The PDK used here is ASAP7 with modified .lib files: the timing, capacitance and power values were changed, while the .lef, .gds and wire RC files are unchanged. All results below are for the modified .lib, and differ from what the original PDK gives.

--- config.mk ---
export PLATFORM = asap7
export DESIGN_NAME = fe
export DESIGN_NICKNAME = d
export VERILOG_FILES = /design/src/rtl/fe.sv
export SDC_FILE = /design/constraint.sdc
export NUM_CORES = 1
export LEC_CHECK = 0
export BUFFER_PORTS_ARGS = -buffer_cell BUFx4_ASAP7_75t_R
export CAP_MARGIN = 40
export CORE_MARGIN = 1.2
export CORE_UTILIZATION = 65
export CORNER = WC
export CTS_BUF_LIST = BUFx4_ASAP7_75t_R
export DETAILED_ROUTE_END_ITERATION = 16
export GPL_ROUTABILITY_DRIVEN = 0
export PLACE_DENSITY_LB_ADDON = 0.1
export REMOVE_ABC_BUFFERS = 1
export SLEW_MARGIN = 40
export SYNTH_ARGS = -nofsm -noshare
export SYNTH_HDL_FRONTEND = slang
export SYNTH_SLANG_ARGS = --single-unit
export WC_NLDM_LIB_FILES = /design/modified/asap7sc7p5t_AO_RVT_SS_nldm_211120.lib /design/modified/asap7sc7p5t_INVBUF_RVT_SS_nldm_220122.lib /design/modified/asap7sc7p5t_OA_RVT_SS_nldm_211120.lib /design/modified/asap7sc7p5t_SIMPLE_RVT_SS_nldm_211120.lib /design/modified/asap7sc7p5t_SEQ_RVT_SS_nldm_220123.lib
--- constraint.sdc ---
# times in ps, capacitances in fF
create_clock -name clk -period 3460 [get_ports clk]
set_clock_uncertainty 5 [all_clocks]
set_input_delay 346 -clock clk [delete_from_list [all_inputs] [get_ports clk]]
set_output_delay 346 -clock clk [all_outputs]
set_load 5 [all_outputs]
--- src/rtl/fe.sv ---
// ---------------------------------------------------------------------------
// fe -- instruction fetch front end
//
// Sends sequential fetch requests to instruction memory. It keeps at most two
// requests either in flight or buffered. Returned instructions are presented
// to the decode stage through a registered output. A taken branch or jump
// (redirect) restarts fetch at a new PC. Responses that still belong to the
// old stream are dropped.
//
// Parameters
//   ADDR_W     address width
//   INSTR_W    instruction width
//   RESET_PC   first fetch address after reset
//   NOP_INSTR  bubble instruction shown on o_instr when o_valid is low
//
// Ports
//   clk               clock, all state on rising edge
//   clr               asynchronous active-high reset
//   stall             decode not accepting; output register is held
//   i_redirect_en     restart fetch at i_redirect_pc
//   i_redirect_pc     redirect target (word aligned)
//   o_imem_req_valid  fetch request valid
//   o_imem_req_addr   fetch address
//   i_imem_req_ready  memory accepts request (fire = valid & ready)
//   i_imem_rsp_valid  read data returned, in request order
//   i_imem_rsp_data   returned instruction
//   o_pc              PC of o_instr
//   o_instr           instruction to decode
//   o_valid           o_instr is a real fetched instruction
// ---------------------------------------------------------------------------
module fe #(
  parameter int                 ADDR_W    = 32,
  parameter int                 INSTR_W   = 32,
  parameter logic [ADDR_W-1:0]  RESET_PC  = 32'h0000_0000,
  parameter logic [INSTR_W-1:0] NOP_INSTR = 32'h0000_0013
) (
  input  logic               clk,
  input  logic               clr,
  input  logic               stall,
  input  logic               i_redirect_en,
  input  logic [ADDR_W-1:0]  i_redirect_pc,
  output logic               o_imem_req_valid,
  output logic [ADDR_W-1:0]  o_imem_req_addr,
  input  logic               i_imem_req_ready,
  input  logic               i_imem_rsp_valid,
  input  logic [INSTR_W-1:0] i_imem_rsp_data,
  output logic [ADDR_W-1:0]  o_pc,
  output logic [INSTR_W-1:0] o_instr,
  output logic               o_valid
);

  localparam logic [ADDR_W-1:0] PC_STEP = ADDR_W'(4);

  logic [ADDR_W-1:0]  pc_q;
  logic [1:0]         inflight_q;
  logic [1:0]         discard_q;
  logic [1:0]         fifo_count_q;
  logic [ADDR_W-1:0]  fifo_pc_q    [2];
  logic [INSTR_W-1:0] fifo_instr_q [2];

  logic [2:0]         credit_used;
  logic               fire;
  logic               rsp_accept;
  logic [1:0]         inflight_next;
  logic [ADDR_W-1:0]  rsp_pc;
  logic               push;
  logic               pop;

  // Credit: a request may only be issued when its instruction is guaranteed a
  // FIFO slot, so in-flight plus buffered never exceeds the FIFO depth.
  assign credit_used      = {1'b0, inflight_q} + {1'b0, fifo_count_q};
  assign o_imem_req_valid = (credit_used < 3'd2);
  assign o_imem_req_addr  = pc_q;
  assign fire             = o_imem_req_valid & i_imem_req_ready;

  // A response with nothing outstanding is stale (e.g. issued before a reset).
  assign rsp_accept    = i_imem_rsp_valid & (inflight_q != 2'd0);
  assign inflight_next = inflight_q + {1'b0, fire} - {1'b0, rsp_accept};

  // Outstanding requests that are kept were issued back to back and end just
  // below pc_q. The oldest one, which is the one responding now, therefore
  // sits inflight_q words behind pc_q. Discarded requests are never pushed,
  // so this only matters when discard_q is zero.
  assign rsp_pc = pc_q - ADDR_W'({inflight_q, 2'b00});

  assign push = rsp_accept & (discard_q == 2'd0) & ~i_redirect_en;
  assign pop  = ~stall & ~i_redirect_en & (fifo_count_q != 2'd0);

  // Fetch PC, outstanding count and the number of old-stream responses still
  // to drop. On a redirect, everything outstanding after this edge belongs to
  // the old stream. That includes a request firing in the same cycle.
  always_ff @(posedge clk or posedge clr) begin
    if (clr) begin
      pc_q       <= RESET_PC;
      inflight_q <= 2'd0;
      discard_q  <= 2'd0;
    end else begin
      inflight_q <= inflight_next;
      if (i_redirect_en) begin
        pc_q      <= i_redirect_pc;
        discard_q <= inflight_next;
      end else begin
        if (fire) begin
          pc_q <= pc_q + PC_STEP;
        end
        if (rsp_accept && (discard_q != 2'd0)) begin
          discard_q <= discard_q - 2'd1;
        end
      end
    end
  end

  // Two-entry in-order FIFO of {pc, instr}. Entry 0 is always the head.
  // The credit rule means a push only happens with at most one entry present.
  always_ff @(posedge clk or posedge clr) begin
    if (clr) begin
      fifo_count_q    <= 2'd0;
      fifo_pc_q[0]    <= '0;
      fifo_pc_q[1]    <= '0;
      fifo_instr_q[0] <= '0;
      fifo_instr_q[1] <= '0;
    end else if (i_redirect_en) begin
      fifo_count_q <= 2'd0;
    end else begin
      case ({push, pop})
        2'b10: begin
          fifo_pc_q[fifo_count_q[0]]    <= rsp_pc;
          fifo_instr_q[fifo_count_q[0]] <= i_imem_rsp_data;
          fifo_count_q                  <= fifo_count_q + 2'd1;
        end
        2'b01: begin
          fifo_pc_q[0]    <= fifo_pc_q[1];
          fifo_instr_q[0] <= fifo_instr_q[1];
          fifo_count_q    <= fifo_count_q - 2'd1;
        end
        2'b11: begin
          if (fifo_count_q == 2'd1) begin
            fifo_pc_q[0]    <= rsp_pc;
            fifo_instr_q[0] <= i_imem_rsp_data;
          end else begin
            fifo_pc_q[0]    <= fifo_pc_q[1];
            fifo_instr_q[0] <= fifo_instr_q[1];
            fifo_pc_q[1]    <= rsp_pc;
            fifo_instr_q[1] <= i_imem_rsp_data;
          end
        end
        default: begin
        end
      endcase
    end
  end

  // Output register toward decode. A redirect inserts a bubble even when
  // decode is stalled. o_pc keeps its last value while showing a bubble.
  always_ff @(posedge clk or posedge clr) begin
    if (clr) begin
      o_pc    <= '0;
      o_instr <= NOP_INSTR;
      o_valid <= 1'b0;
    end else if (i_redirect_en) begin
      o_instr <= NOP_INSTR;
      o_valid <= 1'b0;
    end else if (!stall) begin
      if (fifo_count_q != 2'd0) begin
        o_pc    <= fifo_pc_q[0];
        o_instr <= fifo_instr_q[0];
        o_valid <= 1'b1;
      end else begin
        o_instr <= NOP_INSTR;
        o_valid <= 1'b0;
      end
    end
  end

endmodule
--- asap7_excerpts/config.mk ---
# Some lines of asap7/config.mk
# The design's config.mk overrides what is set with ?=.
export DONT_USE_CELLS          = *x1p*_ASAP7* *xp*_ASAP7*
export DONT_USE_CELLS          += SDF* ICG*
export IO_PLACER_H             ?= M4
export IO_PLACER_V             ?= M5
export PLACE_DENSITY ?= 0.60
export MIN_ROUTING_LAYER       ?= M2
export MIN_CLK_ROUTING_LAYER   ?= M4
export MAX_ROUTING_LAYER       ?= M7
--- asap7_excerpts/tech.lef ---
# Some lines of asap7/lef/asap7_tech_1x_201209.lef
LAYER M1
  TYPE ROUTING ;
  DIRECTION VERTICAL ;
  PITCH 0.036 ;
  WIDTH 0.018 ;
END M1
LAYER M2
  TYPE ROUTING ;
  DIRECTION HORIZONTAL ;
  WIDTH 0.018 ;
  PITCH 0.045 0.036 ;
END M2
LAYER M3
  TYPE ROUTING ;
  DIRECTION VERTICAL ;
  PITCH 0.036 ;
  WIDTH 0.018 ;
END M3
LAYER M4
  TYPE ROUTING ;
  DIRECTION HORIZONTAL ;
  PITCH 0.048 ;
  WIDTH 0.024 ;
END M4
LAYER M5
  TYPE ROUTING ;
  DIRECTION VERTICAL ;
  PITCH 0.048 ;
  WIDTH 0.024 ;
END M5
LAYER M6
  TYPE ROUTING ;
  DIRECTION HORIZONTAL ;
  PITCH 0.064 ;
  WIDTH 0.032 ;
END M6
LAYER M7
  TYPE ROUTING ;
  DIRECTION VERTICAL ;
  PITCH 0.064 ;
  WIDTH 0.032 ;
  TYPE ROUTING ;
  DIRECTION VERTICAL ;
END M7
# Some lines of asap7/lef/asap7sc7p5t_28_R_1x_220121a.lef
SITE asap7sc7p5t
  CLASS CORE ;
  SIZE 0.054 BY 0.270 ;
END asap7sc7p5t
--- asap7_excerpts/setRC.tcl ---
# Some lines of asap7/setRC.tcl
# kohm/um and fF/um, for estimates until the routed wires are extracted.
set_layer_rc -layer M2 -resistance 4.62311E-02 -capacitance 1.84542E-01
set_layer_rc -layer M3 -resistance 3.63251E-02 -capacitance 1.53955E-01
set_layer_rc -layer M4 -resistance 2.03083E-02 -capacitance 1.89434E-01
set_layer_rc -layer M5 -resistance 1.93005E-02 -capacitance 1.71593E-01
set_layer_rc -layer M6 -resistance 1.18619E-02 -capacitance 1.76146E-01
set_layer_rc -layer M7 -resistance 1.25311E-02 -capacitance 1.47030E-01
set_wire_rc -signal -resistance 3.23151E-02 -capacitance 1.73323E-01
set_wire_rc -clock -resistance 5.13971E-02 -capacitance 1.44549E-01
--- asap7_excerpts/modified/cells.lib ---
/* modified .lib (not the original values) */
/* Excerpt of the modified library that the flow read. It holds, for a selection of cell families,
   the type with the most total area after synthesis (run 1). It also covers part of the worst setup
   path after synthesis (run 1). Some of that path's arcs have their delay table, with only the
   index points near the path's slews and loads. Where several tables fit an arc's edges, the
   slowest sets its delay; tables that set no delay on this path are left out. The other tables are
   samples, cut to their first index points. All files have the units and conditions of the first.
   Everything else is left out. */
/* /design/modified/asap7sc7p5t_AO_RVT_SS_nldm_211120.lib (modified) */
library (asap7sc7p5t_AO_RVT_SS_nldm_211120) {
  delay_model : table_lookup;
  capacitive_load_unit (1,ff);
  leakage_power_unit : "1pW";
  time_unit : "1ps";
  voltage_unit : "1V";
  nom_voltage : 0.63;
  lu_table_template (delay_template_7x7_x1) {
    variable_1 : input_net_transition;
    variable_2 : total_output_net_capacitance;
  }
  power_lut_template (power_template_7x7_x1) {
    variable_1 : input_transition_time;
    variable_2 : total_output_net_capacitance;
  }
  cell (AO21x1_ASAP7_75t_R) {
    area : 0.08748;
    leakage_power () {
      value : 1882.77;
    }
    pin (Y) {
      direction : output;
      function : "(A1 * A2) + (B)";
      max_capacitance : 46.08;
      internal_power () {
        related_pin : "B";
        when : "(!A1 * !A2)";
        rise_power (power_template_7x7_x1) {
          index_1 ("5, 10, 20");
          index_2 ("0.72, 1.44");
          values ( \
            "0.0644026, 0.0665153", \
            "0.062537, 0.0647315", \
            "0.0591071, 0.0610487" \
          );
        }
      }
    }
    pin (A1) {
      direction : input;
      capacitance : 0.596827;
    }
    pin (A2) {
      direction : input;
      capacitance : 0.612772;
    }
    pin (B) {
      direction : input;
      capacitance : 0.613804;
    }
  }
  cell (AOI21x1_ASAP7_75t_R) {
    area : 0.11664;
    pin (Y) {
      direction : output;
      function : "(!A1 * !B) + (!A2 * !B)";
      max_capacitance : 23.04;
      timing () {
        related_pin : "B";
        timing_sense : negative_unate;
        timing_type : combinational;
        when : "(A1 * !A2)";
        cell_rise (delay_template_7x7_x1) {
          index_1 ("20, 40");
          index_2 ("0.36, 0.72");
          values ( \
            "15.0184, 17.1417", \
            "18.8412, 21.6435" \
          );
        }
      }
    }
    pin (A1) {
      direction : input;
      capacitance : 1.19416;
    }
    pin (A2) {
      direction : input;
      capacitance : 1.02701;
    }
    pin (B) {
      direction : input;
      capacitance : 1.23697;
    }
  }
}
/* /design/modified/asap7sc7p5t_INVBUF_RVT_SS_nldm_220122.lib (modified) */
library (asap7sc7p5t_INVBUF_RVT_SS_nldm_211120) {
  lu_table_template (delay_template_7x7_x1) {
    variable_1 : input_net_transition;
    variable_2 : total_output_net_capacitance;
  }
  cell (BUFx2_ASAP7_75t_R) {
    area : 0.0729;
    leakage_power () {
      value : 1640.73;
    }
    pin (Y) {
      direction : output;
      function : "A";
      max_capacitance : 92.16;
      timing () {
        related_pin : "A";
        timing_sense : positive_unate;
        timing_type : combinational;
        cell_fall (delay_template_7x7_x1) {
          index_1 ("5, 10, 20, 40, 80");
          index_2 ("2.88, 5.76, 11.52");
          values ( \
            "31.0438, 38.6274, 52.5107", \
            "32.6154, 40.2098, 54.1071", \
            "36.1027, 43.6869, 57.6088", \
            "42.8597, 50.4137, 64.1913", \
            "53.809, 61.6537, 75.6513" \
          );
        }
      }
    }
    pin (A) {
      direction : input;
      capacitance : 0.53689;
    }
  }
  cell (INVx1_ASAP7_75t_R) {
    area : 0.04374;
    leakage_power () {
      value : 855.661;
    }
    pin (Y) {
      direction : output;
      function : "!A";
      max_capacitance : 46.08;
      timing () {
        related_pin : "A";
        timing_sense : negative_unate;
        timing_type : combinational;
        cell_fall (delay_template_7x7_x1) {
          index_1 ("20, 40");
          index_2 ("0.72, 1.44");
          values ( \
            "12.2556, 15.8821", \
            "16.5259, 21.6508" \
          );
        }
      }
    }
    pin (A) {
      direction : input;
      capacitance : 0.665581;
    }
  }
}
/* /design/modified/asap7sc7p5t_OA_RVT_SS_nldm_211120.lib (modified) */
library (asap7sc7p5t_OA_RVT_SS_nldm_211120) {
  lu_table_template (delay_template_7x7_x1) {
    variable_1 : input_net_transition;
    variable_2 : total_output_net_capacitance;
  }
  cell (OA211x2_ASAP7_75t_R) {
    area : 0.11664;
    pin (Y) {
      direction : output;
      function : "(A1 * B * C) + (A2 * B * C)";
      max_capacitance : 92.16;
      timing () {
        related_pin : "B";
        timing_sense : positive_unate;
        timing_type : combinational;
        when : "(A1 * A2 * C)";
        cell_fall (delay_template_7x7_x1) {
          index_1 ("20, 40, 80");
          index_2 ("1.44, 2.88, 5.76");
          values ( \
            "58.7229, 65.0701, 75.0324", \
            "65.8878, 72.2307, 82.2412", \
            "81.3931, 87.5684, 97.5265" \
          );
        }
      }
    }
    pin (A1) {
      direction : input;
      capacitance : 0.524921;
    }
    pin (A2) {
      direction : input;
      capacitance : 0.558427;
    }
    pin (B) {
      direction : input;
      capacitance : 0.423333;
    }
    pin (C) {
      direction : input;
      capacitance : 0.435181;
    }
  }
  cell (OAI22x1_ASAP7_75t_R) {
    area : 0.1458;
    leakage_power () {
      value : 2939.14;
    }
    pin (Y) {
      direction : output;
      function : "(!A1 * !A2) + (!B1 * !B2)";
      max_capacitance : 46.08;
    }
    pin (A1) {
      direction : input;
      capacitance : 1.14419;
    }
    pin (A2) {
      direction : input;
      capacitance : 1.30476;
    }
    pin (B1) {
      direction : input;
      capacitance : 1.0442;
    }
    pin (B2) {
      direction : input;
      capacitance : 1.20463;
    }
  }
}
/* /design/modified/asap7sc7p5t_SIMPLE_RVT_SS_nldm_211120.lib (modified) */
library (asap7sc7p5t_SIMPLE_RVT_SS_nldm_211120) {
  lu_table_template (delay_template_7x7_x1) {
    variable_1 : input_net_transition;
    variable_2 : total_output_net_capacitance;
  }
  power_lut_template (power_template_7x7_x1) {
    variable_1 : input_transition_time;
    variable_2 : total_output_net_capacitance;
  }
  cell (AND2x2_ASAP7_75t_R) {
    area : 0.08748;
    leakage_power () {
      value : 2823.07;
    }
    pin (Y) {
      direction : output;
      function : "(A * B)";
      max_capacitance : 92.16;
      timing () {
        related_pin : "A";
        timing_sense : positive_unate;
        timing_type : combinational;
        cell_rise (delay_template_7x7_x1) {
          index_1 ("5, 10, 20");
          index_2 ("1.44, 2.88");
          values ( \
            "30.0315, 36.0531", \
            "31.5449, 37.5635", \
            "34.325, 40.3249" \
          );
        }
      }
    }
    pin (A) {
      direction : input;
      capacitance : 0.384847;
    }
    pin (B) {
      direction : input;
      capacitance : 0.421734;
    }
  }
  cell (FAx1_ASAP7_75t_R) {
    area : 0.20412;
    leakage_power () {
      value : 3563.85;
    }
    pin (CON) {
      direction : output;
      function : "(!A * !B) + (!A * !CI) + (!B * !CI)";
      max_capacitance : 46.08;
      timing () {
        related_pin : "A";
        timing_sense : negative_unate;
        timing_type : combinational;
        cell_rise (delay_template_7x7_x1) {
          index_1 ("5, 10, 20");
          index_2 ("0.72, 1.44");
          values ( \
            "41.5045, 54.7822", \
            "43.9289, 57.2472", \
            "48.2113, 61.5769" \
          );
        }
      }
    }
    pin (SN) {
      direction : output;
      function : "(A * B * !CI) + (A * !B * CI) + (!A * B * CI) + (!A * !B * !CI)";
      max_capacitance : 46.08;
    }
    pin (A) {
      direction : input;
      capacitance : 2.23629;
    }
    pin (B) {
      direction : input;
      capacitance : 2.44689;
    }
    pin (CI) {
      direction : input;
      capacitance : 1.85681;
    }
  }
  cell (NAND2x1_ASAP7_75t_R) {
    area : 0.08748;
    leakage_power () {
      value : 1427.86;
    }
    pin (Y) {
      direction : output;
      function : "(!A) + (!B)";
      max_capacitance : 46.08;
      timing () {
        related_pin : "A";
        timing_sense : negative_unate;
        timing_type : combinational;
        cell_rise (delay_template_7x7_x1) {
          index_1 ("5, 10, 20");
          index_2 ("0.72, 1.44");
          values ( \
            "16.4549, 21.6725", \
            "18.2623, 23.5247", \
            "22.1512, 27.3817" \
          );
        }
      }
    }
    pin (A) {
      direction : input;
      capacitance : 1.13763;
    }
    pin (B) {
      direction : input;
      capacitance : 1.13707;
    }
  }
  cell (NOR2x1_ASAP7_75t_R) {
    area : 0.08748;
    leakage_power () {
      value : 1406.63;
    }
    pin (Y) {
      direction : output;
      function : "(!A * !B)";
      max_capacitance : 46.08;
      timing () {
        related_pin : "A";
        timing_sense : negative_unate;
        timing_type : combinational;
        cell_rise (delay_template_7x7_x1) {
          index_1 ("5, 10");
          index_2 ("0.72, 1.44");
          values ( \
            "23.4271, 31.2393", \
            "26.169, 34.0392" \
          );
        }
      }
    }
    pin (A) {
      direction : input;
      capacitance : 0.855587;
    }
    pin (B) {
      direction : input;
      capacitance : 0.869645;
    }
  }
  cell (OR2x2_ASAP7_75t_R) {
    area : 0.08748;
    pin (Y) {
      direction : output;
      function : "(A) + (B)";
      max_capacitance : 92.16;
      timing () {
        related_pin : "B";
        timing_sense : positive_unate;
        timing_type : combinational;
        cell_rise (delay_template_7x7_x1) {
          index_1 ("20, 40");
          index_2 ("1.44, 2.88, 5.76");
          values ( \
            "42.0162, 49.2767, 62.5071", \
            "51.4617, 58.6954, 71.8863" \
          );
        }
      }
    }
    pin (A) {
      direction : input;
      capacitance : 0.548719;
    }
    pin (B) {
      direction : input;
      capacitance : 0.564712;
    }
  }
  cell (OR3x1_ASAP7_75t_R) {
    area : 0.08748;
    leakage_power () {
      value : 1369.98;
    }
    pin (Y) {
      direction : output;
      function : "(A) + (B) + (C)";
      max_capacitance : 46.08;
    }
    pin (A) {
      direction : input;
      capacitance : 0.637048;
    }
    pin (B) {
      direction : input;
      capacitance : 0.592647;
    }
    pin (C) {
      direction : input;
      capacitance : 0.593252;
    }
  }
  cell (TIEHIx1_ASAP7_75t_R) {
    area : 0.04374;
    leakage_power () {
      value : 1.6025;
    }
    pin (H) {
      direction : output;
      function : "1";
    }
  }
  cell (XNOR2x2_ASAP7_75t_R) {
    area : 0.16038;
    leakage_power () {
      value : 4198.35;
    }
    pin (Y) {
      direction : output;
      function : "(A * B) + (!A * !B)";
      max_capacitance : 92.16;
      timing () {
        related_pin : "A";
        timing_sense : positive_unate;
        timing_type : combinational;
        when : "B";
        cell_rise (delay_template_7x7_x1) {
          index_1 ("5, 10, 20");
          index_2 ("1.44, 2.88, 5.76");
          values ( \
            "47.0498, 55.7329, 70.7357", \
            "49.0024, 57.6885, 72.6928", \
            "52.8508, 61.521, 76.53" \
          );
        }
      }
      internal_power () {
        related_pin : "B";
        when : "!A";
        rise_power (power_template_7x7_x1) {
          index_1 ("5, 10");
          index_2 ("1.44, 2.88, 5.76");
          values ( \
            "0.451655, 0.458099, 0.464337", \
            "0.447522, 0.45383, 0.460092" \
          );
        }
      }
    }
    pin (A) {
      direction : input;
      capacitance : 1.09165;
    }
    pin (B) {
      direction : input;
      capacitance : 1.03914;
    }
  }
}
/* /design/modified/asap7sc7p5t_SEQ_RVT_SS_nldm_220123.lib (modified) */
library (asap7sc7p5t_SEQ_RVT_SS_nldm_220123) {
  lu_table_template (delay_template_7x7) {
    variable_1 : input_net_transition;
    variable_2 : total_output_net_capacitance;
  }
  power_lut_template (passive_power_template_7x1) {
    variable_1 : input_transition_time;
  }
  cell (DFFASRHQNx1_ASAP7_75t_R) {
    area : 0.37908;
    leakage_power () {
      value : 3323.64;
    }
    pin (QN) {
      direction : output;
      function : "IQN";
      max_capacitance : 46.08;
      timing () {
        related_pin : "CLK";
        timing_sense : non_unate;
        timing_type : rising_edge;
        cell_rise (delay_template_7x7) {
          index_1 ("5, 10");
          index_2 ("0.72, 1.44, 2.88");
          values ( \
            "70.8864, 78.5294, 91.2029", \
            "72.6179, 80.2747, 92.9446" \
          );
        }
      }
    }
    pin (CLK) {
      direction : input;
      capacitance : 0.399263;
      internal_power () {
        when : "(!D * !RESETN * !SETN * !QN)";
        rise_power (passive_power_template_7x1) {
          index_1 ("5, 10");
          values ( \
            "0.165569, 0.164343" \
          );
        }
      }
    }
    pin (D) {
      direction : input;
      capacitance : 0.485586;
    }
    pin (RESETN) {
      direction : input;
      capacitance : 0.647703;
    }
    pin (SETN) {
      direction : input;
      capacitance : 0.944297;
    }
    ff (IQN,IQNN) {
      clear : "!SETN";
      clocked_on : "CLK";
      next_state : "!D";
      preset : "!RESETN";
    }
  }
}
The following results are with the modified .lib, not the original.
# Cells and area after synthesis (run 1), for the excerpt's cell types
# synth_cell_usage
lib_cell	count	area_um2
DFFASRHQNx1	231	87.567
AO21x1	111	9.710
XNOR2x2	47	7.538
OAI22x1	46	6.707
INVx1	138	6.036
NOR2x1	67	5.861
AOI21x1	50	5.832
BUFx2	77	5.613
NAND2x1	54	4.724
AND2x2	42	3.674
OA211x2	13	1.516
OR3x1	16	1.400
OR2x2	7	0.612
FAx1	1	0.204
TIEHIx1	1	0.044
types not in the excerpt (22)	157	19.464
total	1058	166.504

# Worst setup path after synthesis (run 1), arc by arc
# Ideal clock, no wire load.
# synth_path_start
path_kind	input port to flip-flop
input_arrival_ps	346.0
# synth_path_arcs
lib_cell	arc	edge_in_out	input_transition_ps	output_load_fF	arc_delay_ps	out_arrival_ps
BUFx2	A -> Y	rise -> rise	0.0	4.52	32.0	378.0
OR2x2	B -> Y	rise -> rise	36.2	1.88	51.9	429.9
INVx1	A -> Y	rise -> fall	27.9	1.04	15.8	445.8
OA21x2	B -> Y	fall -> fall	16.2	0.54	26.7	472.4
BUFx2	A -> Y	fall -> fall	13.7	4.09	37.1	509.5
OR2x2	A -> Y	fall -> fall	26.5	0.91	53.1	562.7
BUFx2	A -> Y	fall -> fall	20.5	4.41	40.3	603.0
BUFx2	A -> Y	fall -> fall	28.0	8.54	53.1	656.0
OA211x2	B -> Y	fall -> fall	47.0	1.23	67.7	723.7
AOI21x1	B -> Y	fall -> rise	23.9	0.49	16.6	740.3
# synth_path_end
arrival_ps	740.3
t_required_ps	3420.2
path_slack_ps	2679.9

The following results are with the modified .lib, not the original.
==> run summary, run 1 <==
==================================================================================
Status .............................................................. complete, no violations
Number of buffers created by CTS ....................................           37
Unrepaired setup endpoints after global routing .....................        false
Area of the die .....................................................      339 um2
Slew Limit Fails ....................................................            0
Number of buffers between clock root and the deepest sink ...........            3
Cts hold-fix bufs ...................................................            0
Row count ...........................................................           58
Clock latency on the worst-skew pair ................................       129 ps
Final Instance Count excl. Fillers ..................................         1584
Max_slew headroom ...................................................        0.444
Worst hold path depth ...............................................            1
Number of sinks handled by clock tree synthesis .....................          231
HPWL reported at the end of detailed placement ......................      2330 um
Aggregate global routing overflow ...................................            0
Post-layout nets ....................................................         1520
Sequential share of power ...........................................        0.438
Data arrival time of the critical path ..............................       941 ps
Int Power ...........................................................       130 uW
Most used flip-flop cell after synthesis ............................  DFFASRHQNx1
Number of vias per cell .............................................         7.20
Final TNS setup .....................................................         0 ps
Vias in the first global route ......................................        10500
Total of fill cells in the finished design ..........................         1166
All-layer global routing usage ......................................        0.117
Element type at the critical path start .............................    input pin
Worst Hold Class .................................................... flip-flop to flip-flop
Instance count of the mapped netlist ................................         1058
Number of placed cells counting well taps ...........................         1518
Final Hold Viols ....................................................            0
Number of endpoints failing setup at the final stage ................            0
Worst setup slack for register-to-register paths ....................      2710 ps
Area Overhead vs Synth ..............................................        21.3%
#FFs+latches synth ..................................................          231
Number of top-level pins ............................................          168
Count of nets left with antenna violations after detail routing .....            0
CTS clk-pin slew, worst paths .......................................        25 ps
Pin count of the biggest net entering global routing ................          143
Max FO, Critical Path ...............................................           40
Final cycle utilization of the critical path ........................        0.246
Share of synthesized flip-flops with an asynchronous set or reset ...         1.00
VDD IR-drop max .....................................................       582 uV
First-pass GRT wire length ..........................................      5370 um
Count of max-cap constraint violations ..............................            0
Total number of vias ................................................        11400
Die extent in y .....................................................      18.4 um
Sequential cell area fraction in the yosys report ...................        0.526
Critical path data required time ....................................      3549 ps
Switching pwr .......................................................      85.5 uW
Final core area utilization .........................................        0.810
Area taken by flip-flops and latches ................................     87.6 um2
Count of instances resized after the clock tree is built ............            0
Routed wirelength normalized by instance count ......................      2.08 um
Achievable clock frequency ..........................................     1170 MHz
Average size of a mapped cell .......................................    0.157 um2
Floorplan die width .................................................      18.4 um
Quantity of I/O buffers inserted on ports ...........................          167
Root buffer cell ....................................................        BUFx4
Worst Tran Pin Value ................................................       178 ps
Number of remaining DRC errors ......................................            0
Proportion of total power due to net switching ......................        0.392
Aggregate routed wire length ........................................      3300 um
Number of iterations in the first detailed-routing pass .............            4
Std-Cell Core Area ..................................................      249 um2
CTS tree ............................................................        built
Multi-input gate area in the final layout ...........................     66.5 um2
Static leakage power ................................................      2.08 uW
Total power per unit cell area ......................................  1080 mW/mm2
Commonest cells after routing, fill and taps aside .................. DFFASRHQNx1, TIEHIx1, BUFx4
Worst reg2reg path depth ............................................            6
Share of final-layout standard cells stronger than drive strength 1 .        0.314
Number of diodes ....................................................            0
Distinct cell type count of the synthesized netlist .................           37
Violation count after the first detailed-route iteration ............          378
Area of the mapped netlist ..........................................      167 um2
Count of warnings emitted by yosys ..................................            1
Start-to-end type of the worst setup path ........................... input pin to flip-flop
Initial cell density of the core ....................................        0.667
Type of destination of the critical path ............................    flip-flop
Clock period minus worst slack ......................................       851 ps
# H-tree levels .....................................................            2
Proportion of power drawn by the clock network ......................        0.171
Combinational group share of total power ............................        0.392
Post-CTS Repair Setup Buffers .......................................            0
==================================================================================
[worst max-delay path, cell delays in order]
cell and delay (ps):
BUFx4 67, INVx2 58, AND3x1 54, BUFx3 85, OR2x2 83, BUFx3 79
AND2x2 100, AO21x1 39
[area by class of cell]
| class | count | share of cell area |
|---|---|---|
| multi-input combinational | 603 | 0.329 |
| sequential | 231 | 0.434 |
| clock buffer | 50 | 0.0253 |
| inverter | 138 | 0.0302 |
| timing repair buffer | 207 | 0.113 |
| tie | 231 | 0.0500 |
| clock inverter | 8 | 0.00188 |
| tap | 116 | 0.0167 |
[worst paths after layout]
| path | from | end |
|---|---|---|
| max in group asynchronous | clr | o_instr[1]$_DFFE_PP1P_ |
| max | i_redirect_en | fifo_pc_q[53]$_DFFE_PP0P_ |
| min | fifo_instr_q[45]$_DFFE_PP0P_ | o_instr[13]$_DFFE_PP0P_ |
| max reg2reg | o_imem_req_addr[7]$_DFFE_PP0P_ | o_imem_req_addr[31]$_DFFE_PP0P_ |
| min in group asynchronous | clr | o_instr[26]$_DFFE_PP0P_ |
| min reg2reg | fifo_instr_q[45]$_DFFE_PP0P_ | o_instr[13]$_DFFE_PP0P_ |
[Yosys cell counts, types with 2 or more instances]
library cell,count,area (um2)
DFFASRHQNx1,231,87.6
INVx1,138,6.04
AO21x1,111,9.71
BUFx2,77,5.61
NOR2x1,67,5.86
NAND2x1,54,4.72
AOI21x1,50,5.83
XNOR2x2,47,7.54
OAI22x1,46,6.71
OA21x2,43,4.39
AND2x2,42,3.67
OA222x2,36,6.30
AND3x1,21,1.84
OR3x1,16,1.40
OA211x2,13,1.52
AND4x1,8,0.816
OR2x2,7,0.612
OR4x1,7,0.714
XNOR2x1,7,1.22
OAI21x1,6,0.700
BUFx3,5,0.437
AOI22x1,4,0.583
AND5x1,3,0.350
OR4x2,3,0.350
OR5x2,3,0.394
BUFx4f,2,0.233
[cells by family (layout without fill, tap and decap cells)]
group / after synthesis / in the layout / share of synthesized area
compound gates: 312 / 312 / 0.217
xor+xnor: 54 / 54 / 0.0526
fa+ha+maj: 2 / 2 / 0.00201
buf+inv: 223 / 403 / 0.0749
flops: 231 / 231 / 0.526
other cells: 1 / 231 / 0.000263
simple gates: 235 / 235 / 0.127
[registers in the layout, summed over array words and instances, names as in the netlist]
register and count:
fifo_instr_q 64, fifo_pc_q 64, o_imem_req_addr 32, o_instr 32, o_pc 32, discard_q 2, fifo_count_q 2, inflight_q 2
o_valid 1
[routing by layer]
metal	share of wire	wire, um	vias up	track usage
M1	-	-	4089	-
M2	0.33	1100	6218	0.287
M3	0.49	1620	963	0.234
M4	0.14	464	129	0.0270
M5	0.035	114	0	0.0295
M6	0	0	0	0
M7	0	0	-	0
[stage by stage]
step	setup WS [ps]	total power [uW]	hold slack, ps	cell area [um2]
after global routing	2595	226	75.1	202
after global placement	2383	178	72.6	192
after CTS	2617	217	72.7	200
final	2609	218	72.9	202
after detailed placement	2486	181	73.4	195
after floorplan	1592	162	69.9	170
[power by group through the flow]
stage,sequential [uW],clock [uW],combinational [uW]
2_1_floorplan,93.9,0,68.4
3_3_place_gp,95.6,0,81.9
3_5_place_dp,96.1,0,84.5
4_1_cts,95.2,37.3,84.8
5_1_grt,96.8,39.4,89.5
6_report,95.4,37.2,85.4
(Power assumes the default switching activity.)
==> run 2: changes to the inputs <==
ABC_AREA = 1   (was unset)
CORE_UTILIZATION = 55   (was 65)
clock period = 770 ps   (was 3460 ps; I/O delays follow)
The following results are with the modified .lib, not the original.
==> run 2 against run 1 <==
Effect of this change:
- total power grew to 5.4 times the previous value
- sequential share of layout area down 3.9 points
- final cell count up 16%
- cell area up 10%
- combinational power rose to 6.5 times the previous value
- utilization decreased by 12 points
- die area rose by 25%
- worst hold slack got worse by 66 ps
- critical path depth rose by 4
- critical endpoint is now fifo_pc_q[22]$_DFFE_PP0P_
==> run summary, run 2 <==
==================================================================================
Std-Cell Core Area ..................................................      322 um2   was 249 um2
Multi-input gate area in the final layout ...........................     80.4 um2   was 66.5 um2
Worst hold path depth ...............................................            4   was 1
Row count ...........................................................           66   was 58
Max FO, Critical Path ...............................................            9   was 40
Count of instances resized after the clock tree is built ............            0   unchanged
Area of the mapped netlist ..........................................      181 um2   was 167 um2
Number of placed cells counting well taps ...........................         1713   was 1518
Int Power ...........................................................       655 uW   was 130 uW
Initial cell density of the core ....................................        0.563   was 0.667
Aggregate routed wire length ........................................      3790 um   was 3300 um
Sequential share of power ...........................................        0.374   was 0.438
Number of diodes ....................................................            0   unchanged
Overall power after layout ..........................................      1170 uW   was 218 uW
Most used flip-flop cell after synthesis ............................  DFFASRHQNx1   unchanged
Total of fill cells in the finished design ..........................         1735   was 1166
Top flop regs ....................................................... fifo_instr_q x64, fifo_pc_q x64   unchanged
All-layer global routing usage ......................................        0.106   was 0.117
Endpoint of the worst register-to-register path ..................... fifo_pc_q[22]$_DFFE_PP0P_   was o_imem_req_addr[31]$_DFFE_PP0P_
Proportion of total power due to net switching ......................        0.437   was 0.392
Switching pwr .......................................................       511 uW   was 85.5 uW
Type of destination of the critical path ............................    flip-flop   unchanged
Cell taking the most area after synthesis ...........................  DFFASRHQNx1   unchanged
Instance count of the mapped netlist ................................         1232   was 1058
Max_slew headroom ...................................................        0.398   was 0.444
VDD IR-drop max .....................................................      1700 uV   was 582 uV
CTS clk-pin slew, worst paths .......................................        26 ps   was 25 ps
Aggregate global routing overflow ...................................            0   unchanged
Share of final-layout standard cells stronger than drive strength 1 .        0.304   was 0.314
Number of top-level pins ............................................          168   unchanged
FF-to-FF Start ...................................................... inflight_q[0]$_DFF_PP0_   was o_imem_req_addr[7]$_DFFE_PP0P_
Number of remaining DRC errors ......................................            0   unchanged
Area Overhead vs Synth ..............................................        22.4%   was 21.3%
Unrepaired setup endpoints after global routing .....................        false   unchanged
Most instantiated cells after synthesis ............................. DFFASRHQNx1, INVx1, NAND2x1   was DFFASRHQNx1, INVx1, AO21x1
Number of endpoints failing setup at the final stage ................            0   unchanged
Count of max-cap constraint violations ..............................            0   unchanged
Count of nets left with antenna violations after detail routing .....            0   unchanged
Floorplan die width .................................................      20.6 um   was 18.4 um
Distinct cell type count of the synthesized netlist .................           34   was 37
Number of buffers between clock root and the deepest sink ...........            3   unchanged
CTS tree ............................................................        built   unchanged
Number of buffers created by CTS ....................................           39   was 37
HPWL reported at the end of detailed placement ......................      2740 um   was 2330 um
Clock latency on the worst-skew pair ................................       129 ps   about the same
Commonest cells after routing, fill and taps aside .................. DFFASRHQNx1, TIEHIx1, BUFx4   unchanged
Startpoint of the worst hold path ................................... i_redirect_pc[28]   was fifo_instr_q[45]$_DFFE_PP0P_
Number of iterations in the first detailed-routing pass .............            4   unchanged
Vias in the first global route ......................................        11800   was 10500
Average size of a mapped cell .......................................    0.147 um2   was 0.157 um2
Share of synthesized flip-flops with an asynchronous set or reset ...         1.00   unchanged
Post-CTS Repair Setup Buffers .......................................            0   unchanged
Area of the die .....................................................      423 um2   was 339 um2
Worst reg2reg path depth ............................................           12   was 6
First-pass GRT wire length ..........................................      6050 um   was 5370 um
Data arrival time of the critical path ..............................       769 ps   was 941 ps
Cell with the most instances after synthesis ........................  DFFASRHQNx1   unchanged
Total power per unit cell area ......................................  5260 mW/mm2   was 1080 mW/mm2
Total number of vias ................................................        13000   was 11400
Final Hold Viols ....................................................            0   unchanged
Worst Hold Class .................................................... input pin to flip-flop   was flip-flop to flip-flop
Quantity of I/O buffers inserted on ports ...........................          167   unchanged
Element type at the critical path start .............................    flip-flop   was input pin
Slew Limit Fails ....................................................            0   unchanged
Critical path data required time ....................................       862 ps   was 3549 ps
# H-tree levels .....................................................            2   unchanged
Sequential cell area fraction in the yosys report ...................        0.483   was 0.526
Clock period minus worst slack ......................................       677 ps
Root buffer cell ....................................................        BUFx4   unchanged
Violation count after the first detailed-route iteration ............          319   was 378
Number of vias per cell .............................................         7.07   was 7.20
Post-layout nets ....................................................         1759   was 1520
Final cycle utilization of the critical path ........................        0.879
Worst setup slack for register-to-register paths ....................        93 ps   was 2710 ps
Area fraction of the dominant cell type after synthesis .............        0.483   was 0.526
Die extent in y .....................................................      20.6 um   was 18.4 um
#FFs+latches synth ..................................................          231   unchanged
Number of sinks handled by clock tree synthesis .....................          231   unchanged
Count of warnings emitted by yosys ..................................            1   unchanged
Largest cells by area after synthesis ............................... DFFASRHQNx1, NAND2x1, AOI22x1   was DFFASRHQNx1, AO21x1, XNOR2x2
Pin count of the biggest net entering global routing ................          119   was 143
Achievable clock frequency ..........................................     1480 MHz
Routed wirelength normalized by instance count ......................      2.06 um   was 2.08 um
Worst Tran Pin Value ................................................       193 ps   was 178 ps
Combinational group share of total power ............................        0.478   was 0.392
Status .............................................................. complete, no violations   unchanged
Proportion of power drawn by the clock network ......................        0.149   was 0.171
Start-to-end type of the worst setup path ........................... flip-flop to flip-flop   was input pin to flip-flop
Final Instance Count excl. Fillers ..................................         1841   was 1584
Static leakage power ................................................      2.26 uW   was 2.08 uW
Area taken by flip-flops and latches ................................     87.6 um2   unchanged
Destination of the worst hold path .................................. o_imem_req_addr[28]$_DFFE_PP0P_   was o_instr[13]$_DFFE_PP0P_
==================================================================================
==> run 2: changes by cell type after synthesis, moves of 44 or more <==
cell     previous run  this run
AND2x2             42        87
NAND2x1            54       113
XNOR2x2            47         3
AOI22x1             4        65
OAI21x1             6        76
OAI22x1            46         0
==> run 2: through the flow <==
step	setup TNS [ps]	cell area, um2	utilization	setup slack, ps	hold WS [ps]
2_1_floorplan	-135851	185	-	-940	69.9
3_3_place_gp	0	208	0.645	107	72.3
6_report	0	222	0.689	93.5	6.59
5_1_grt	0	222	0.689	63.4	0.0366
3_5_place_dp	0	209	0.650	95.5	73.3
4_1_cts	0	219	0.678	93.6	0.232
==> run 2: kinds of logic (layout without fill, tap and decap cells) <==
group	count (synthesis)	count (layout)	synth area share
AO/OA/AOI/OAI	408	408	0.256
XOR/XNOR	19	19	0.0168
flip-flops	231	231	0.483
other	1	231	0.000241
AND/OR/NAND/NOR	340	340	0.169
adder cells (fa/ha/maj)	1	1	0.00113
buffers and inverters	232	479	0.0739
==> run 2: what timing repair did <==
item / CTS / global route
hold buffers: 46 / 12
setup endpoints to repair: 0 / 0
hold endpoints to repair: 121 / 12
==> run 2: worst max path at each step <==
stage	startpoint	slack, ps	to	cells past startpoint
2_1_floorplan	fifo_count_q[0]$_DFFE_PP0P_	-940	fifo_pc_q[24]$_DFFE_PP0P_	8
4_1_cts	inflight_q[0]$_DFF_PP0_	94	fifo_pc_q[22]$_DFFE_PP0P_	12
3_5_place_dp	inflight_q[0]$_DFF_PP0_	95	fifo_pc_q[22]$_DFFE_PP0P_	12
3_3_place_gp	inflight_q[0]$_DFF_PP0_	107	fifo_pc_q[22]$_DFFE_PP0P_	12
6_report	inflight_q[0]$_DFF_PP0_	93	fifo_pc_q[22]$_DFFE_PP0P_	12
5_1_grt	inflight_q[0]$_DFF_PP0_	63	fifo_pc_q[22]$_DFFE_PP0P_	12
==> run 2: critical path: stages (launching register included) <==
cell and delay (ps):
DFFASRHQNx1 114, INVx1 30, AND2x2 40, INVx1 18, FAx1 73, AND2x2 69, AND2x2 39, AND2x2 56
AND3x1 78, NAND2x1 34, AND2x2 40, AND2x2 32, AOI21x1 16
==> run 2: area by class of cell <==
type                            count  share of cell area
Timing Repair Buffer              260               0.123
Clock buffer                       52              0.0239
Multi-Input combinational cell    768               0.362
Sequential cell                   231               0.394
Tap cell                          132              0.0173
Tie cell                          231              0.0455
Clock inverter                     10             0.00223
Inverter                          157              0.0319
==> run 2: metal layers <==
metal  routed length, um  global-route usage  vias up
M1                     -                   -     4818
M4                   394              0.0262      132
M6                     0                   0        0
M7                     0                   0        -
M3                  1900               0.217      826
M2                  1390               0.256     7249
M5                   102              0.0202        0
==> run 2: power by group through the flow <==
stage	combinational, uW	sequential [uW]	clock (uW)
6_report	558	436	174
4_1_cts	554	436	175
5_1_grt	586	444	185
3_3_place_gp	542	439	0
3_5_place_dp	550	441	0
2_1_floorplan	461	431	0
==> run 3: changes to the inputs <==
CELL_PAD_IN_SITES_DETAIL_PLACEMENT = 0   (was unset)
CELL_PAD_IN_SITES_GLOBAL_PLACEMENT = 2   (was unset)
CORE_UTILIZATION = 37   (was 55)
SETUP_SLACK_MARGIN = 5.0   (was unset)
The following results are with the modified .lib, not the original.
==> run 3 against run 2 <==
Effect of this change:
- final cell count is 4.9% higher
- worst hold slack gained 6.7 ps
- total power rose by 1.8%
- critical path depth decreased by 3
- die area rose by 42%
- sequential share of layout area shrank 0.84 points
- non-clock buffer count rose by 52
- utilization shrank 22 points
- clock-buffer cell count up 6
- combinational power is 1% higher
- worst setup slack worse by 6.5 ps
- first-iteration DRC count is 40% lower
==> run summary, run 3 (synthesis results as in run 2) <==
==================================================================================
Vias in the first global route ......................................        12300   was 11800
Number of vias per cell .............................................         6.80   was 7.07
DP Worst Slack ......................................................      94.5 ps   was 95.5 ps
Std-Cell Core Area ..................................................      483 um2   was 322 um2
Number of top-level pins ............................................          168   unchanged
Final TNS setup .....................................................         0 ps   unchanged
VDD IR-drop max .....................................................      2460 uV   was 1700 uV
Start point of the critical path .................................... inflight_q[1]$_DFF_PP0_   was inflight_q[0]$_DFF_PP0_
HPWL reported at the end of detailed placement ......................      3020 um   was 2740 um
Clock period minus worst slack ......................................       683 ps   was 677 ps
Row count ...........................................................           81   was 66
Worst setup slack for register-to-register paths ....................        87 ps   was 93 ps
FF-to-FF Start ...................................................... inflight_q[1]$_DFF_PP0_   was inflight_q[0]$_DFF_PP0_
Number of iterations in the first detailed-routing pass .............            4   unchanged
Floorplan die width .................................................      24.5 um   was 20.6 um
Number of stages on the worst setup path ............................            9   was 12
Pin count of the biggest net entering global routing ................           88   was 119
Critical path data required time ....................................       867 ps   was 862 ps
Quantity of I/O buffers inserted on ports ...........................          167   unchanged
Number of sinks handled by clock tree synthesis .....................          231   unchanged
Number of buffers between clock root and the deepest sink ...........            3   unchanged
Count of max-cap constraint violations ..............................            0   unchanged
CTS tree ............................................................        built   unchanged
Number of diodes ....................................................            0   unchanged
Root buffer cell ....................................................        BUFx4   unchanged
Commonest cells after routing, fill and taps aside .................. DFFASRHQNx1, TIEHIx1, BUFx4   unchanged
CTS clk-pin slew, worst paths .......................................        24 ps   was 26 ps
Post-layout nets ....................................................         1814   was 1759
Number of buffers created by CTS ....................................           42   was 39
Worst Hold Class .................................................... input pin to flip-flop   unchanged
Number of endpoints failing setup at the final stage ................            0   unchanged
First-pass GRT wire length ..........................................      6750 um   was 6050 um
Type of destination of the critical path ............................    flip-flop   unchanged
Number of remaining DRC errors ......................................            0   unchanged
Static leakage power ................................................      2.29 uW   was 2.26 uW
Violation count after the first detailed-route iteration ............          191   was 319
Slowest Stage Delay on Critical Path ................................       116 ps   was 114 ps
Clock latency on the worst-skew pair ................................       138 ps   was 129 ps
Routed wirelength normalized by instance count ......................      2.24 um   was 2.06 um
Smallest setup slack after layout ...................................      87.0 ps   was 93.5 ps
Total number of vias ................................................        13100   was 13000
Max_slew headroom ...................................................        0.353   was 0.398
Unrepaired setup endpoints after global routing .....................        false   unchanged
Top flop regs ....................................................... fifo_instr_q x64, fifo_pc_q x64   unchanged
Max FO, Critical Path ...............................................           34   was 9
Achievable clock frequency ..........................................     1460 MHz   was 1480 MHz
Start-to-end type of the worst setup path ........................... flip-flop to flip-flop   unchanged
Count of nets left with antenna violations after detail routing .....            0   unchanged
Data arrival time of the critical path ..............................       780 ps   was 769 ps
Die extent in y .....................................................      24.5 um   was 20.6 um
Final cycle utilization of the critical path ........................        0.887   was 0.879
Cell type group with the largest total delay on the critical path ... simple AND/OR/NAND/NOR gates   unchanged
End of the critical path ............................................ fifo_instr_q[9]$_DFFE_PP0P_   was fifo_pc_q[22]$_DFFE_PP0P_
Aggregate global routing overflow ...................................            0   unchanged
Total of fill cells in the finished design ..........................         2590   was 1735
Initial cell density of the core ....................................        0.376   was 0.563
Slew Limit Fails ....................................................            0   unchanged
Element type at the critical path start .............................    flip-flop   unchanged
Final Hold Viols ....................................................            0   unchanged
Area Overhead vs Synth ..............................................        25.1%   was 22.4%
CP max-delay cell ...................................................  DFFASRHQNx1   unchanged
All-layer global routing usage ......................................       0.0858   was 0.106
Total power per unit cell area ......................................  5240 mW/mm2   was 5260 mW/mm2
Critical Path, Cell by Cell ......................................... INVx1 > OA21x2 > AND3x1 > AND2x2 > AO21x2 > BUFx10 > BUFx24 > NAND2x1 > OAI21x1   was INVx1 > AND2x2 > INVx1 > FAx1 > AND2x2 > AND2x2 > AND2x2 > AND3x1 > NAND2x1 > AND2x2 > AND2x2 > AOI21x1
Endpoint of the worst register-to-register path ..................... fifo_instr_q[9]$_DFFE_PP0P_   was fifo_pc_q[22]$_DFFE_PP0P_
Share of final-layout standard cells stronger than drive strength 1 .        0.327   was 0.304
Crit path buf inv count .............................................            3   was 2
Aggregate routed wire length ........................................      4320 um   was 3790 um
# H-tree levels .....................................................            2   unchanged
Worst reg2reg path depth ............................................            9   was 12
Status .............................................................. complete, no violations   unchanged
Count of instances resized after the clock tree is built ............            0   unchanged
Worst Tran Pin Value ................................................       207 ps   was 193 ps
Area of the die .....................................................      602 um2   was 423 um2
==================================================================================
==> run 3: changes by cell type in the layout (fill, tap and decap cells not counted), sizes merged <==
cell | previous run | this run
INV | 167 | 169
BUF | 312 | 370
==> run 3: timing repair <==
| action | 4_1_cts | 5_1_grt |
|---|---|---|
| hold buffers | 90 | 26 |
| hold endpoints to repair | 159 | 57 |
| setup buffers | 0 | 0 |
==> run 3: worst min path at each step <==
stage | to | cells past startpoint | from | slack, ps
6_report | o_imem_req_addr[7]$_DFFE_PP0P_ | 4 | i_redirect_pc[7] | 13
5_1_grt | o_imem_req_addr[7]$_DFFE_PP0P_ | 4 | i_redirect_pc[7] | 2
4_1_cts | fifo_instr_q[18]$_DFFE_PP0P_ | 4 | i_imem_rsp_data[18] | 0.1
3_5_place_dp | fifo_pc_q[3]$_DFFE_PP0P_ | 1 | fifo_pc_q[3]$_DFFE_PP0P_ | 74
2_1_floorplan | fifo_pc_q[14]$_DFFE_PP0P_ | 1 | fifo_pc_q[14]$_DFFE_PP0P_ | 70
3_3_place_gp | fifo_pc_q[14]$_DFFE_PP0P_ | 1 | fifo_pc_q[14]$_DFFE_PP0P_ | 72
==> run 3: report_power, final <==
| part | switching, uW | total, uW | internal [uW] | leakage (uW) |
|---|---|---|---|---|
| registers | 92.5 | 436 | 343 | 0.471 |
| clock network | 97.8 | 188 | 90.2 | 0.0910 |
| logic | 328 | 565 | 235 | 1.73 |
| total | 518 | 1190 | 668 | 2.29 |
==> run 3: layout make-up <==
| type | count | area (um2) | area share |
|---|---|---|---|
| clock buffer | 58 | 5.92 | 0.0261 |
| clock inverter | 12 | 0.612 | 0.00270 |
| inverter | 157 | 7.10 | 0.0313 |
| multi-input combinational | 768 | 80.4 | 0.354 |
| sequential | 231 | 87.6 | 0.386 |
| tap | 162 | 4.72 | 0.0208 |
| tie | 231 | 10.1 | 0.0445 |
| timing repair buffer | 312 | 30.5 | 0.134 |
==> run 3: through the flow <==
stage	util	area (um2)	instances	total power [uW]	hold WS [ps]
2_1_floorplan	-	185	1387	892	69.9
6_report	0.470	227	1931	1190	13.3
3_5_place_dp	0.434	210	1738	1000	73.6
5_1_grt	0.470	227	1931	1250	2.28
4_1_cts	0.462	223	1898	1200	0.106
3_3_place_gp	0.433	209	1735	992	72.5
==> run 3: worst register-to-register path: stages (launching register included) <==
cell and delay [ps]:
DFFASRHQNx1 116, INVx1 36, OA21x2 53, AND3x1 92, AND2x2 62, AO21x2 73
BUFx10 74, BUFx24 72, NAND2x1 48, OAI21x1 16
==> run 3: layer usage <==
metal  GRT usage  vias to the layer above  wire length [um]
M2         0.201                     7531              1760
M3         0.174                      539              2130
M1             -                     4933                 -
M5        0.0192                        0               126
M6             0                        0                 0
M4        0.0252                      130               299
M7             0                        -                 0
